[src/rtl/gon_mcc_fifo_pkg.sv]
// Shared widths and the entry layout for the GON multicast controller.
// Build option GON_MCC_MASK_EN adds a per-entry don't-care mask field.
package gon_pkg;

  localparam int GON_TAG_W = 4;

  function automatic int gon_entry_w(input int tag_w);
`ifdef GON_MCC_MASK_EN
    return 2 * tag_w + 1;
`else
    return tag_w + 1;
`endif
  endfunction

  function automatic int gon_cfg_w(input int num_id, input int tag_w);
    return num_id * gon_entry_w(tag_w);
  endfunction

  // Field order matches the scan chain, MSB first; mask is unused without GON_MCC_MASK_EN.
  typedef struct packed {
    logic                 en;
    logic [GON_TAG_W-1:0] mask;
    logic [GON_TAG_W-1:0] id;
  } gon_entry_t;

endpackage

[src/rtl/gon_fifo.sv]
// Circular buffer with occupancy count; head is presented without a read strobe.
module gon_fifo #(
  parameter int DATA_WIDTH = 64,
  parameter int FIFO_DEPTH = 4
) (
  input  logic                                clk,
  input  logic                                reset,
  input  logic                                push,
  input  logic                                pop,
  input  logic [DATA_WIDTH-1:0]               din,
  output logic [DATA_WIDTH-1:0]               dout,
  output logic                                full,
  output logic                                empty,
  output logic [$clog2(FIFO_DEPTH+1)-1:0]     count
);

  localparam int AW = $clog2(FIFO_DEPTH);
  localparam int CW = $clog2(FIFO_DEPTH + 1);

  logic [DATA_WIDTH-1:0] mem [FIFO_DEPTH];
  logic [AW-1:0]         wptr;
  logic [AW-1:0]         rptr;
  logic                  do_push;
  logic                  do_pop;

  assign full    = (count == CW'(FIFO_DEPTH));
  assign empty   = (count == '0);
  assign do_push = push & ~full;
  assign do_pop  = pop & ~empty;
  assign dout    = empty ? '0 : mem[rptr];

  // Storage holds data only, so it carries no reset.
  always_ff @(posedge clk) begin
    if (do_push) mem[wptr] <= din;
  end

  // Depth is a power of two, so pointers wrap naturally at AW bits.
  always_ff @(posedge clk or negedge reset) begin
    if (!reset) begin
      wptr  <= '0;
      rptr  <= '0;
      count <= '0;
    end else begin
      if (do_push) wptr <= wptr + AW'(1);
      if (do_pop)  rptr <= rptr + AW'(1);
      if (do_push && !do_pop)      count <= count + CW'(1);
      else if (do_pop && !do_push) count <= count - CW'(1);
    end
  end

endmodule

[src/rtl/gon_mcc_fifo.sv]
// GON bus multicast controller: scan-programmed tag match feeding a local FIFO to the PE.
// Build option GON_MCC_MASK_EN enables per-entry tag masks (longer config chain).
module gon_mcc_fifo
  import gon_pkg::*;
#(
  parameter int DATA_WIDTH = 64,
  parameter int TAG_WIDTH  = 4,
  parameter int NUM_ID     = 2,
  parameter int FIFO_DEPTH = 4
) (
  input  logic                              clk,
  input  logic                              reset,
  input  logic [DATA_WIDTH-1:0]             data_in,
  input  logic [TAG_WIDTH-1:0]              tag,
  input  logic                              valid_in,
  output logic                              ready_out,
  output logic [DATA_WIDTH-1:0]             data_out,
  output logic                              valid_out,
  input  logic                              ready_in,
  input  logic                              scan_en_id,
  input  logic                              scan_in_id,
  output logic                              scan_out_id,
  output logic [$clog2(FIFO_DEPTH+1)-1:0]   fifo_count
);

  localparam int EW    = gon_entry_w(TAG_WIDTH);
  localparam int CFG_W = gon_cfg_w(NUM_ID, TAG_WIDTH);

  logic [CFG_W-1:0] cfg;
  logic [EW-1:0]    entry;
  logic             match;
  logic             full;
  logic             empty;
  logic             push;
  logic             pop;

  always_ff @(posedge clk or negedge reset) begin
    if (!reset)          cfg <= '0;
    else if (scan_en_id) cfg <= {cfg[CFG_W-2:0], scan_in_id};
  end

  assign scan_out_id = cfg[CFG_W-1];

  // Match is suppressed during shifting: partially loaded entries must never accept traffic.
  always_comb begin
    match = 1'b0;
    entry = '0;
    for (int k = 0; k < NUM_ID; k++) begin
      entry = cfg[k*EW +: EW];
`ifdef GON_MCC_MASK_EN
      if (entry[EW-1] &&
          (((tag ^ entry[TAG_WIDTH-1:0]) & ~entry[2*TAG_WIDTH-1:TAG_WIDTH]) == '0))
        match = 1'b1;
`else
      if (entry[EW-1] && (tag == entry[TAG_WIDTH-1:0]))
        match = 1'b1;
`endif
    end
    if (scan_en_id) match = 1'b0;
  end

  assign ready_out = ~match | ~full;
  assign push      = valid_in & match & ~full;
  assign valid_out = ~empty;
  assign pop       = valid_out & ready_in;

  gon_fifo #(
    .DATA_WIDTH (DATA_WIDTH),
    .FIFO_DEPTH (FIFO_DEPTH)
  ) u_fifo (
    .clk   (clk),
    .reset (reset),
    .push  (push),
    .pop   (pop),
    .din   (data_in),
    .dout  (data_out),
    .full  (full),
    .empty (empty),
    .count (fifo_count)
  );

endmodule

[config.mk]
export PLATFORM = asap7
export DESIGN_NAME = gon_mcc_fifo
export DESIGN_NICKNAME = d
export VERILOG_FILES = /design/src/rtl/gon_mcc_fifo_pkg.sv /design/src/rtl/gon_fifo.sv /design/src/rtl/gon_mcc_fifo.sv
export SDC_FILE = /design/constraint.sdc
export NUM_CORES = 1
export LEC_CHECK = 0
export BUFFER_PORTS_ARGS = -buffer_cell BUFx2_ASAP7_75t_R
export CAP_MARGIN = 5
export CORE_ASPECT_RATIO = 0.5
export CORE_MARGIN = 1.5
export CORE_UTILIZATION = 59
export CORNER = WC
export CTS_BUF_LIST = BUFx4_ASAP7_75t_R BUFx8_ASAP7_75t_R BUFx16f_ASAP7_75t_R
export DETAILED_ROUTE_END_ITERATION = 7
export GPL_TIMING_DRIVEN = 0
export PLACE_DENSITY_LB_ADDON = 0.1
export SLEW_MARGIN = 20
export SYNTH_ARGS = -nofsm -noshare
export SYNTH_HDL_FRONTEND = slang
export SYNTH_SLANG_ARGS = --single-unit
[constraint.sdc]
# times in ps, capacitances in fF
create_clock -name clk -period 525 [get_ports clk]
set_clock_uncertainty 10 [all_clocks]
set_input_delay 52.5 -clock clk [delete_from_list [all_inputs] [get_ports clk]]
set_output_delay 52.5 -clock clk [all_outputs]
set_load 2 [all_outputs]
==> metrics.txt, run 1 <==
# TYPE chip_impl_metric gauge
chip_impl_metric{name="power_switching",unit="uW"} 845
chip_impl_metric{name="finalWorstSetupSlack",unit="ps"} -9.10
chip_impl_metric{name="postSynthRegisterBits",unit=""} 273
chip_impl_metric{name="power.ir.vdd_worst",unit="mV"} 3.73
chip_impl_metric{name="cell_internal_pwr",unit="uW"} 1800
chip_impl_metric{name="numClockSinks",unit=""} 273
chip_impl_metric{name="netlist_instances",unit=""} 1427
chip_impl_metric{name="static-leakage-power",unit="uW"} 2.61
chip_impl_metric{name="power_frac_seq",unit="%"} 36.2
chip_impl_metric{name="gr-usage-all-layers",unit="%"} 11.3
chip_impl_info{name="hold_path_startpoint",value="data_in[35]"} 1
chip_impl_metric{name="numPortBuffers",unit=""} 143
chip_impl_metric{name="final_layout_size_suffix_gt1_share",unit="%"} 37.3
chip_impl_info{name="path_delay_family",value="buffers and inverters"} 1
chip_impl_metric{name="seq_area_frac_synth",unit="%"} 44.7
chip_impl_metric{name="floorplan.initialDensity",unit="%"} 60.2
chip_impl_metric{name="timing.critical_path.arrival",unit="ps"} 472
chip_impl_metric{name="worst_pin_slew",unit="ps"} 117
chip_impl_info{name="failed_checks",value="setup timing"} 1
chip_impl_info{name="critical_path.endpoint_type",value="primary output"} 1
chip_impl_metric{name="worst_path_required_time",unit="ps"} 463
chip_impl_metric{name="wire_length_of_the_first_global_routing_pass",unit="um"} 6370
chip_impl_metric{name="maxClockFrequency",unit="MHz"} 1870
chip_impl_metric{name="clkPwrFrac",unit="%"} 12.9
chip_impl_metric{name="area_delta_synth_final",unit="%"} 21.1
chip_impl_metric{name="dr_wl_cell",unit="um"} 2.23
chip_impl_info{name="worstPathCellList",value="BUFx6f -> AND2x2 -> NAND2x2 -> BUFx6f -> BUFx6f -> OA21x2 -> BUFx2"} 1
chip_impl_metric{name="die_area",unit="um^2"} 428
chip_impl_info{name="clock_tree_from_tritoncts",value="done"} 1
chip_impl_metric{name="count_of_buffering_cells_on_the_critical_path_with_inverters_included",unit=""} 4
chip_impl_metric{name="hold_violations",unit=""} 0
chip_impl_info{name="final_cell_mix",value="BUFx2, AO21x1, NOR2x1"} 1
chip_impl_metric{name="drcViolationCount",unit=""} 0
chip_impl_metric{name="htree_num_levels",unit=""} 1
chip_impl_info{name="crit_type",value="reg -> out"} 1
chip_impl_info{name="min_path_type",value="in -> reg"} 1
chip_impl_metric{name="stdcell_area",unit="um^2"} 220
chip_impl_metric{name="final_core_utilization",unit="%"} 72.9
chip_impl_info{name="root_buffer",value="BUFx8"} 1
chip_impl_metric{name="dp_hpwl",unit="um"} 2830
chip_impl_metric{name="die_width",unit="um"} 27.8
chip_impl_metric{name="worst_hold_path.num_cells",unit=""} 3
chip_impl_metric{name="globalRoute.totalOverflow",unit=""} 0
chip_impl_info{name="layout.cells.most_common",value="BUFx2"} 1
chip_impl_metric{name="drv_cap",unit=""} 0
chip_impl_metric{name="clkTransAtPathRegs",unit="ps"} 27
chip_impl_metric{name="first_global_vias",unit=""} 12700
chip_impl_info{name="grt_setup_unrepaired",value="true"} 1
chip_impl_metric{name="worst-path-max-fanout",unit=""} 10
chip_impl_metric{name="drt.antenna.violating_nets",unit=""} 0
chip_impl_metric{name="clk_path_buf_depth",unit=""} 3
chip_impl_metric{name="fin_crit",unit="ps"} 534
chip_impl_metric{name="gpl.final_weighted_congestion",unit=""} 0.560
chip_impl_metric{name="drt_pass1_iterations",unit=""} 4
chip_impl_info{name="timing.rr.start",value="cfg[2]"} 1
chip_impl_metric{name="grt_max_degree",unit=""} 27
chip_impl_metric{name="power",unit="uW"} 2640
chip_impl_info{name="startpoint_type",value="flip-flop"} 1
chip_impl_metric{name="drt_iter0_markers",unit=""} 283
chip_impl_metric{name="combPwrFrac",unit="%"} 50.9
chip_impl_info{name="timing.critical_path.slowest_stage_cell",value="DFFASRHQNx1"} 1
chip_impl_info{name="timing.hold.worst_endpoint",value="u_fifo.mem[2][35]"} 1
chip_impl_metric{name="floorplan.die.height",unit="um"} 15.4
chip_impl_metric{name="layout.nets",unit=""} 1831
chip_impl_metric{name="synth_cell_types",unit=""} 23
chip_impl_metric{name="cts_inserted_buffers",unit=""} 15
chip_impl_metric{name="reg2reg_setup_slack",unit="ps"} 10
chip_impl_metric{name="drv_slew",unit=""} 0
chip_impl_metric{name="drt-total-wl",unit="um"} 4140
chip_impl_metric{name="power.density_cell_area",unit="nW/um^2"} 12000
chip_impl_metric{name="syn_avg_cell_area",unit="um^2"} 0.127
chip_impl_metric{name="synth_area",unit="um^2"} 181
chip_impl_metric{name="num_io_pins",unit=""} 144
chip_impl_metric{name="switching_share",unit="%"} 32.0
chip_impl_metric{name="core_region_area",unit="um^2"} 301
chip_impl_metric{name="placedInstanceArea",unit="um^2"} 195
chip_impl_metric{name="insertion_delay",unit="ps"} 119
chip_impl_metric{name="setup_violations",unit=""} 53
chip_impl_metric{name="period_utilization_post_route",unit="%"} 102
chip_impl_info{name="run_status",value="finished, violations left"} 1
chip_impl_metric{name="antenna_cells",unit=""} 0
chip_impl_metric{name="cp_slowest_stage_delay",unit="ps"} 95
chip_impl_metric{name="max-slew-margin-rel",unit="%"} 63.6
chip_impl_metric{name="route.vias.total",unit=""} 13700
chip_impl_info{name="crit-reg2reg-capture",value="u_fifo.mem[2][31]"} 1
chip_impl_metric{name="via_per_inst",unit=""} 7.37
chip_impl_metric{name="rows",unit=""} 45
chip_impl_metric{name="layout.filler_cells",unit=""} 1539
chip_impl_metric{name="yosys_warnings",unit=""} 1
chip_impl_metric{name="reg2regPathDepth",unit=""} 7
chip_impl_info{name="critical_path.most_common_cell",value="BUFx6f"} 1
Yosys cell counts, drive strengths merged:
| cell | number | share of area (%) |
|---|---|---|
| AO21 | 259 | 12 |
| NOR2 | 259 | 12 |
| DFFHQN | 256 | 41 |
| INV | 143 | 3.4 |
| NAND2 | 143 | 6.9 |
| OA211 | 128 | 8.2 |
| BUF | 111 | 4.9 |
| OA21 | 75 | 4.2 |
| DFFASRHQN | 17 | 3.6 |
| XNOR2 | 13 | 1.2 |
| OR3 | 5 | 0.24 |
| AOI211 | 4 | 0.39 |
| OR2 | 4 | 0.19 |
| AND2 | 2 | 0.096 |
| OAI21 | 2 | 0.13 |
| OR5 | 2 | 0.13 |
| AO31 | 1 | 0.13 |
| NAND3 | 1 | 0.088 |
| OAI22 | 1 | 0.080 |
| TIEHI | 1 | 0.024 |
sequential cells by signal, summed over array words and instances, names as in the netlist:
name and count:
u_fifo.mem 256, cfg 10, u_fifo.count 3, u_fifo.rptr 2, u_fifo.wptr 2
how the worst max path moves through the flow:
| stage | from | endpoint | cells past startpoint |
|---|---|---|---|
| global route | u_fifo.rptr[0] | data_out[51] | 7 |
| global placement | cfg[8] | u_fifo.mem[0][35] | 8 |
| floorplan | cfg[8] | u_fifo.mem[0][35] | 8 |
| CTS | u_fifo.rptr[0] | data_out[39] | 6 |
| detailed placement | cfg[8] | u_fifo.mem[0][35] | 8 |
| finish | u_fifo.count[0] | data_out[14] | 7 |
cell type report:
cell class | instances | area (um^2) | area share [%]
timing repair inverter | 1 | 0.0583 | 0.0265
inverter | 143 | 6.28 | 2.86
tie | 17 | 0.744 | 0.338
clock inverter | 3 | 0.190 | 0.0863
tap | 90 | 2.62 | 1.19
buffer | 110 | 12.7 | 5.76
clock buffer | 22 | 5.74 | 2.61
multi-input combinational | 899 | 85.3 | 38.8
sequential | 273 | 81.1 | 36.9
timing repair buffer | 297 | 25.0 | 11.4
power groups by stage:
stage	clock (uW)	sequential, uW	combinational (uW)
after detailed placement	0	973	1130
final	342	955	1350
after CTS	342	955	1300
after global placement	0	968	1110
after floorplan	0	959	884
after global routing	355	965	1400
per-layer routing:
layer  wire, um  global-route usage [%]  vias to the layer above
M1            -                       -                     5290
M2         1560                    26.8                     7323
M3         1990                    22.9                      908
M4          423                    2.52                      154
M5          155                    2.47                        0
M6            0                       0                        0
M7            0                       0                        -
stage by stage:
stage,cells,setup TNS (ps),setup WS (ps),hold slack (ps)
global placement,1676,-69.0,-9.35,64.0
floorplan,1443,0,37.9,14.3
global route,1855,-1202,-23.3,0.518
CTS,1851,-77.0,-5.85,0.915
finish,1855,-189,-9.10,0.336
detailed placement,1676,-119,-12.4,65.8
repair_timing:
item,in CTS,in global routing
resized for setup,175,40
setup endpoints to repair,167,133
hold buffers,134,1
gates cloned,4,1
setup buffers,13,2
pin swaps,6,4
hold endpoints to repair,275,1
worst reg2reg max path: stages, from the launching register on:
cell and delay [ps]:
DFFASRHQNx1 91, XNOR2x2 59, OR5x1 73, BUFx3 40, AOI211x1 37, BUFx3 61
BUFx2 73, AO21x1 43
cells by family after synthesis:
logic type / Yosys count / synth area share (%)
buffers and inverters: 254 / 8.33
other: 1 / 0.0241
DFF: 273 / 44.7
and+or+nand+nor: 416 / 20.1
xor gates and xnor gates: 13 / 1.16
AOI/OAI and AO/OA: 470 / 25.7
No activity file was read; power rests on OpenSTA's default activity.
==> run 2, diff against run 1 <==
--- a/config.mk
+++ b/config.mk
@@ -15,6 +15,7 @@
 export DETAILED_ROUTE_END_ITERATION = 7
 export GPL_TIMING_DRIVEN = 0
 export PLACE_DENSITY_LB_ADDON = 0.1
+export RECOVER_POWER = 25
 export SLEW_MARGIN = 20
 export SYNTH_ARGS = -nofsm -noshare
 export SYNTH_HDL_FRONTEND = slang
==> constraint.sdc (replaced) <==
# times in ps, capacitances in fF
create_clock -name clk -period 525 [get_ports clk]
set_clock_uncertainty 10 [all_clocks]
set_input_delay 52.5 -clock clk [delete_from_list [all_inputs] [get_ports clk]]
set_output_delay 52.5 -clock clk [all_outputs]
set_load 5 [all_outputs]
==> metrics.txt, run 2 (same netlist as run 1, synthesis figures left out) <==
# TYPE chip_impl_metric gauge
chip_impl_info{name="run_status",value="finished, violations left"} 1
chip_impl_info{name="failed_checks",value="setup timing"} 1
chip_impl_info{name="timing.hold.worst_endpoint",value="u_fifo.mem[1][35]"} 1
chip_impl_metric{name="via_per_inst",unit=""} 7.33
chip_impl_metric{name="timing.critical_path.arrival",unit="ps"} 473
chip_impl_metric{name="floorplan.die.height",unit="um"} 15.4
chip_impl_metric{name="flip_flop_count_of_the_largest_register_after_layout",unit=""} 256
chip_impl_metric{name="dr_wl_cell",unit="um"} 2.22
chip_impl_metric{name="layout.filler_cells",unit=""} 1521
chip_impl_metric{name="numPortBuffers",unit=""} 143
chip_impl_metric{name="drt_pass1_iterations",unit=""} 4
chip_impl_metric{name="drv_slew",unit=""} 0
chip_impl_metric{name="core_region_area",unit="um^2"} 301
chip_impl_metric{name="layout.nets",unit=""} 1831
chip_impl_metric{name="cp_slowest_stage_delay",unit="ps"} 96
chip_impl_info{name="clock_tree_from_tritoncts",value="done"} 1
chip_impl_metric{name="area_delta_synth_final",unit="%"} 22.2
chip_impl_metric{name="hold_violations",unit=""} 0
chip_impl_metric{name="power.ir.vdd_worst",unit="mV"} 3.78
chip_impl_metric{name="final_core_utilization",unit="%"} 73.6
chip_impl_metric{name="drt.antenna.violating_nets",unit=""} 0
chip_impl_metric{name="fin_crit",unit="ps"} 535
chip_impl_metric{name="clkTransAtPathRegs",unit="ps"} 24
chip_impl_metric{name="detailedPlace.worstSlack",unit="ps"} -12.4
chip_impl_metric{name="first_global_vias",unit=""} 12600
chip_impl_metric{name="multi_input_comb_area",unit="um^2"} 85.2
chip_impl_metric{name="grt_max_degree",unit=""} 27
chip_impl_metric{name="reg2regPathDepth",unit=""} 7
chip_impl_metric{name="worst_hold_path.num_cells",unit=""} 3
chip_impl_metric{name="worst_path_required_time",unit="ps"} 463
chip_impl_info{name="critical_path.endpoint_type",value="primary output"} 1
chip_impl_metric{name="die_area",unit="um^2"} 428
chip_impl_metric{name="floorplan.initialDensity",unit="%"} 60.2
chip_impl_metric{name="die_width",unit="um"} 27.8
chip_impl_metric{name="gpl.final_weighted_congestion",unit=""} 0.560
chip_impl_info{name="worstPathCellList",value="BUFx6f -> BUFx12f -> BUFx4f -> OA211x2 -> OA21x2 -> BUFx6f"} 1
chip_impl_metric{name="route.vias.total",unit=""} 13600
chip_impl_info{name="crit_type",value="reg -> out"} 1
chip_impl_metric{name="period_utilization_post_route",unit="%"} 102
chip_impl_metric{name="gr-usage-all-layers",unit="%"} 11.3
chip_impl_metric{name="rows",unit=""} 45
chip_impl_info{name="min_path_type",value="in -> reg"} 1
chip_impl_metric{name="htree_num_levels",unit=""} 1
chip_impl_metric{name="power",unit="uW"} 2840
chip_impl_metric{name="static-leakage-power",unit="uW"} 2.67
chip_impl_info{name="crit-reg2reg-capture",value="u_fifo.mem[2][50]"} 1
chip_impl_metric{name="finalWorstSetupSlack",unit="ps"} -10.1
chip_impl_metric{name="power.density_cell_area",unit="nW/um^2"} 12800
chip_impl_info{name="regMostFlops",value="u_fifo.mem"} 1
chip_impl_metric{name="drcViolationCount",unit=""} 0
chip_impl_info{name="hold_path_startpoint",value="data_in[35]"} 1
chip_impl_metric{name="wire_length_of_the_first_global_routing_pass",unit="um"} 6390
chip_impl_info{name="final_cell_mix",value="AO21x1, NOR2x1, BUFx2, DFFHQNx1"} 1
chip_impl_info{name="startpoint_type",value="flip-flop"} 1
chip_impl_info{name="timing.critical_path.slowest_stage_cell",value="DFFASRHQNx1"} 1
chip_impl_metric{name="num_io_pins",unit=""} 144
chip_impl_metric{name="final_layout_size_suffix_gt1_share",unit="%"} 37.2
chip_impl_metric{name="numClockSinks",unit=""} 273
chip_impl_info{name="critical_path.most_common_cell",value="BUFx6f"} 1
chip_impl_info{name="grt_setup_unrepaired",value="true"} 1
chip_impl_metric{name="cts_inserted_buffers",unit=""} 15
chip_impl_metric{name="max-slew-margin-rel",unit="%"} 63.2
chip_impl_metric{name="reg2reg_setup_slack",unit="ps"} 17
chip_impl_info{name="largest_registers",value="u_fifo.mem: 256 flops, cfg: 10 flops, u_fifo.count: 3 flops"} 1
chip_impl_metric{name="worst_pin_slew",unit="ps"} 118
chip_impl_metric{name="maxClockFrequency",unit="MHz"} 1870
chip_impl_metric{name="globalRoute.totalOverflow",unit=""} 0
chip_impl_metric{name="antenna_cells",unit=""} 0
chip_impl_metric{name="setup_violations",unit=""} 57
chip_impl_info{name="timing.rr.start",value="cfg[2]"} 1
chip_impl_metric{name="worst-path-max-fanout",unit=""} 10
chip_impl_metric{name="drt_iter0_markers",unit=""} 311
chip_impl_metric{name="insertion_delay",unit="ps"} 120
chip_impl_metric{name="dp_hpwl",unit="um"} 2830
chip_impl_metric{name="drv_cap",unit=""} 0
chip_impl_info{name="root_buffer",value="BUFx8"} 1
chip_impl_metric{name="clk_path_buf_depth",unit=""} 3
chip_impl_metric{name="area.sequential",unit="um^2"} 81.1
chip_impl_metric{name="drt-total-wl",unit="um"} 4130
run 2: how the worst max path moves through the flow:
stage,from,endpoint,cells after the start
6_report,u_fifo.rptr[0],data_out[9],6
2_1_floorplan,cfg[8],u_fifo.mem[0][35],8
5_1_grt,u_fifo.rptr[0],data_out[51],7
3_3_place_gp,cfg[8],u_fifo.mem[0][35],8
3_5_place_dp,cfg[8],u_fifo.mem[0][35],8
4_1_cts,u_fifo.rptr[0],data_out[21],7
run 2: worst max-delay path, delay by kind of cell, from the launching register on:
| family | cells | cell delay [ps] |
|---|---|---|
| buffers and inverters | 4 | 156 |
| DFF | 1 | 96 |
| AOI/OAI and AO/OA | 2 | 93 |
run 2: stage by stage:
| stage | cells | cell area, um^2 | TNS, ps | hold slack [ps] |
|---|---|---|---|---|
| after floorplan | 1443 | 182 | 0 | 14.3 |
| after global placement | 1676 | 195 | -69.0 | 64.0 |
| after detailed placement | 1676 | 195 | -119 | 65.8 |
| after CTS | 1850 | 220 | -281 | 0.915 |
| after global routing | 1855 | 222 | -1381 | 0.518 |
| final | 1855 | 222 | -387 | 0.254 |
run 2: area by class of cell:
| type | count | share of cell area, % |
|---|---|---|
| tie cells | 17 | 0.336 |
| plain buffers | 110 | 6.02 |
| well taps | 90 | 1.18 |
| repair inverters | 1 | 0.0263 |
| clock inverters | 3 | 0.0855 |
| multi-input cells | 899 | 38.5 |
| inverters | 143 | 2.84 |
| repair buffers | 297 | 11.9 |
| flip-flops and latches | 273 | 36.6 |
| clock buffers | 22 | 2.59 |
run 2: what timing repair did:
action,in CTS,in global routing
pin swaps,4,2
setup endpoints to repair,167,170
setup buffers,13,4
hold buffers,134,1
hold endpoints to repair,275,1
resized for setup,283,38
gates cloned,3,0
run 2: layer usage:
| metal | global-route usage (%) | routed length [um] | up-vias |
|---|---|---|---|
| M7 | 0 | 0 | - |
| M6 | 0 | 0 | 0 |
| M5 | 2.87 | 171 | 0 |
| M4 | 2.53 | 419 | 163 |
| M3 | 22.6 | 1970 | 896 |
| M2 | 26.9 | 1560 | 7240 |
| M1 | - | - | 5290 |
run 2: where the power goes:
part / switching [uW] / internal [uW] / total (uW) / leakage (uW)
Clock: 163 / 180 / 343 / 0.125
Sequential: 136 / 818 / 955 / 0.890
Combinational: 686 / 855 / 1540 / 1.65
==> run 3, diff against run 2 <==
--- a/config.mk
+++ b/config.mk
@@ -9,9 +9,9 @@
 export CAP_MARGIN = 5
 export CORE_ASPECT_RATIO = 0.5
 export CORE_MARGIN = 1.5
-export CORE_UTILIZATION = 59
+export CORE_UTILIZATION = 61
 export CORNER = WC
-export CTS_BUF_LIST = BUFx4_ASAP7_75t_R BUFx8_ASAP7_75t_R BUFx16f_ASAP7_75t_R
+export CTS_BUF_LIST = BUFx2_ASAP7_75t_R BUFx4_ASAP7_75t_R BUFx8_ASAP7_75t_R
 export DETAILED_ROUTE_END_ITERATION = 7
 export GPL_TIMING_DRIVEN = 0
 export PLACE_DENSITY_LB_ADDON = 0.1
==> metrics.txt, run 3 (same netlist as run 1, synthesis figures left out) <==
# TYPE chip_impl_metric gauge
chip_impl_metric{name="dp_hpwl",unit="um"} 2830
chip_impl_metric{name="drt.antenna.violating_nets",unit=""} 0
chip_impl_info{name="timing.rr.start",value="cfg[8]"} 1
chip_impl_metric{name="clkPwrFrac",unit="%"} 12.9
chip_impl_info{name="critical_path.endpoint_type",value="primary output"} 1
chip_impl_metric{name="cts_inserted_buffers",unit=""} 29
chip_impl_metric{name="power",unit="uW"} 2900
chip_impl_info{name="clock_tree_from_tritoncts",value="done"} 1
chip_impl_metric{name="power_switching",unit="uW"} 999
chip_impl_metric{name="drv_cap",unit=""} 0
chip_impl_metric{name="power.density_cell_area",unit="nW/um^2"} 12800
chip_impl_metric{name="reg2regPathDepth",unit=""} 9
chip_impl_info{name="grt_setup_unrepaired",value="true"} 1
chip_impl_metric{name="finish.cell_count_without_fillers",unit=""} 1889
chip_impl_info{name="root_buffer",value="BUFx8"} 1
chip_impl_metric{name="worst-path-max-fanout",unit=""} 10
chip_impl_metric{name="antenna_cells",unit=""} 0
chip_impl_metric{name="drt_pass1_iterations",unit=""} 4
chip_impl_metric{name="hold_violations",unit=""} 0
chip_impl_info{name="failed_checks",value="setup timing"} 1
chip_impl_metric{name="via_per_inst",unit=""} 7.36
chip_impl_info{name="regMostFlops",value="u_fifo.mem"} 1
chip_impl_metric{name="timing.critical_path.arrival",unit="ps"} 475
chip_impl_info{name="critical_path.endpoint",value="data_out[42]"} 1
chip_impl_metric{name="final_layout_size_suffix_gt1_share",unit="%"} 38.5
chip_impl_metric{name="drt_iter0_markers",unit=""} 332
chip_impl_metric{name="num_io_pins",unit=""} 144
chip_impl_metric{name="period_utilization_post_route",unit="%"} 102
chip_impl_info{name="startpoint_type",value="flip-flop"} 1
chip_impl_metric{name="hold_ws",unit="ps"} 2.89
chip_impl_metric{name="wire_length_of_the_first_global_routing_pass",unit="um"} 6540
chip_impl_metric{name="floorplan.die.height",unit="um"} 15.2
chip_impl_metric{name="static-leakage-power",unit="uW"} 2.80
chip_impl_metric{name="route.vias.total",unit=""} 13900
chip_impl_metric{name="drv_slew",unit=""} 0
chip_impl_info{name="critical_path_startpoint",value="u_fifo.rptr[0]"} 1
chip_impl_metric{name="flip_flop_count_of_the_largest_register_after_layout",unit=""} 256
chip_impl_metric{name="rows",unit=""} 44
chip_impl_metric{name="stdcell_area",unit="um^2"} 226
chip_impl_metric{name="worst_pin_slew",unit="ps"} 113
chip_impl_info{name="crit-reg2reg-capture",value="u_fifo.mem[1][7]"} 1
chip_impl_metric{name="insertion_delay",unit="ps"} 123
chip_impl_metric{name="fin_crit",unit="ps"} 537
chip_impl_metric{name="htree_num_levels",unit=""} 1
chip_impl_metric{name="setup_violations",unit=""} 57
chip_impl_info{name="layout.cells.most_common",value="BUFx2"} 1
chip_impl_metric{name="clkTransAtPathRegs",unit="ps"} 26
chip_impl_metric{name="core_region_area",unit="um^2"} 289
chip_impl_metric{name="grt_max_degree",unit=""} 18
chip_impl_metric{name="first_global_vias",unit=""} 13100
chip_impl_metric{name="worst_path_required_time",unit="ps"} 463
chip_impl_metric{name="floorplan.initialDensity",unit="%"} 62.7
chip_impl_metric{name="combPwrFrac",unit="%"} 54.2
chip_impl_info{name="run_status",value="finished, violations left"} 1
chip_impl_metric{name="die_width",unit="um"} 27.4
chip_impl_metric{name="max-slew-margin-rel",unit="%"} 64.8
chip_impl_metric{name="maxClockFrequency",unit="MHz"} 1860
chip_impl_metric{name="clk_path_buf_depth",unit=""} 3
chip_impl_metric{name="power.ir.vdd_worst",unit="mV"} 3.77
chip_impl_metric{name="dr_wl_cell",unit="um"} 2.24
chip_impl_metric{name="switching_share",unit="%"} 34.4
chip_impl_metric{name="gr-usage-all-layers",unit="%"} 11.9
chip_impl_metric{name="drcViolationCount",unit=""} 0
chip_impl_metric{name="power_frac_seq",unit="%"} 32.9
chip_impl_metric{name="layout.nets",unit=""} 1854
chip_impl_metric{name="drt-total-wl",unit="um"} 4230
chip_impl_metric{name="numClockSinks",unit=""} 273
chip_impl_metric{name="gpl.final_weighted_congestion",unit=""} 0.573
chip_impl_metric{name="finalWorstSetupSlack",unit="ps"} -12.0
chip_impl_info{name="final_cell_mix",value="BUFx2, AO21x1, NOR2x1"} 1
chip_impl_metric{name="numPortBuffers",unit=""} 143
chip_impl_info{name="largest_registers",value="u_fifo.mem: 256 flops, cfg: 10 flops, u_fifo.count: 3 flops"} 1
chip_impl_info{name="min_path_type",value="in -> reg"} 1
chip_impl_metric{name="cell_internal_pwr",unit="uW"} 1900
chip_impl_metric{name="area_delta_synth_final",unit="%"} 24.8
chip_impl_metric{name="reg2reg_setup_slack",unit="ps"} 7
chip_impl_metric{name="layout.filler_cells",unit=""} 1365
chip_impl_metric{name="placedInstanceArea",unit="um^2"} 195
chip_impl_info{name="crit_type",value="reg -> out"} 1
chip_impl_metric{name="die_area",unit="um^2"} 416
chip_impl_metric{name="placed_cells",unit=""} 1674
chip_impl_metric{name="globalRoute.totalOverflow",unit=""} 0
-- run 3: worst min path at each step --
| stage | slack [ps] | end | depth (start not counted) | from |
|---|---|---|---|---|
| after CTS | 0.3 | u_fifo.count[1] | 4 | ready_in |
| after floorplan | 14 | cfg[0] | 0 | reset |
| after global routing | 2 | cfg[7] | 3 | scan_en_id |
| after detailed placement | 65 | cfg[0] | 1 | reset |
| after global placement | 64 | cfg[1] | 1 | reset |
| final | 3 | cfg[8] | 3 | scan_en_id |
-- run 3: what timing repair did --
item,CTS,global route
setup buffers,15,5
pin swaps,18,5
resized for setup,297,70
endpoints found under the hold margin,275,0
hold buffers,137,0
setup endpoints to repair,145,144
cloned,5,2
-- run 3: layer usage --
metal,GRT usage (%),wire (um),up-vias
M4,2.57,452,164
M7,0,0,-
M3,24.8,2040,959
M6,0,0,0
M5,3.06,193,0
M2,27.1,1550,7435
M1,-,-,5348
-- run 3: cell type report --
type                    count  area (um^2)  share of cell area (%)
clock inverters             4        0.248                   0.110
tie cells                  17        0.744                   0.329
multi-input cells         899         85.4                    37.7
inverters                 143         6.28                    2.78
plain buffers             110         15.2                    6.71
flip-flops and latches    273         81.1                    35.8
repair inverters            1       0.0583                  0.0258
well taps                  88         2.57                    1.13
repair buffers            306         27.4                    12.1
clock buffers              48         7.38                    3.26
-- run 3: through the flow --
stage	setup WS [ps]	TNS (ps)	utilization, %
2_1_floorplan	37.9	0	-
3_3_place_gp	-7.30	-46.4	67.4
3_5_place_dp	-11.2	-94.5	67.4
4_1_cts	-7.33	-165	77.1
5_1_grt	-24.5	-1220	78.2
6_report	-12.0	-382	78.2
-- run 3: power by group through the flow --
stage	clock network [uW]	logic, uW	registers, uW
finish	373	1570	956
global route	389	1630	966
CTS	372	1530	955
detailed placement	0	1260	973
global placement	0	1250	968
floorplan	0	1020	959
-- run 3: worst max-delay path, stage by stage, from the launching register on --
cell	delay (ps)
DFFASRHQNx1	93
BUFx6f	43
BUFx6f	42
BUFx4f	40
OA211x2	52
OA21x2	39
BUFx3	36
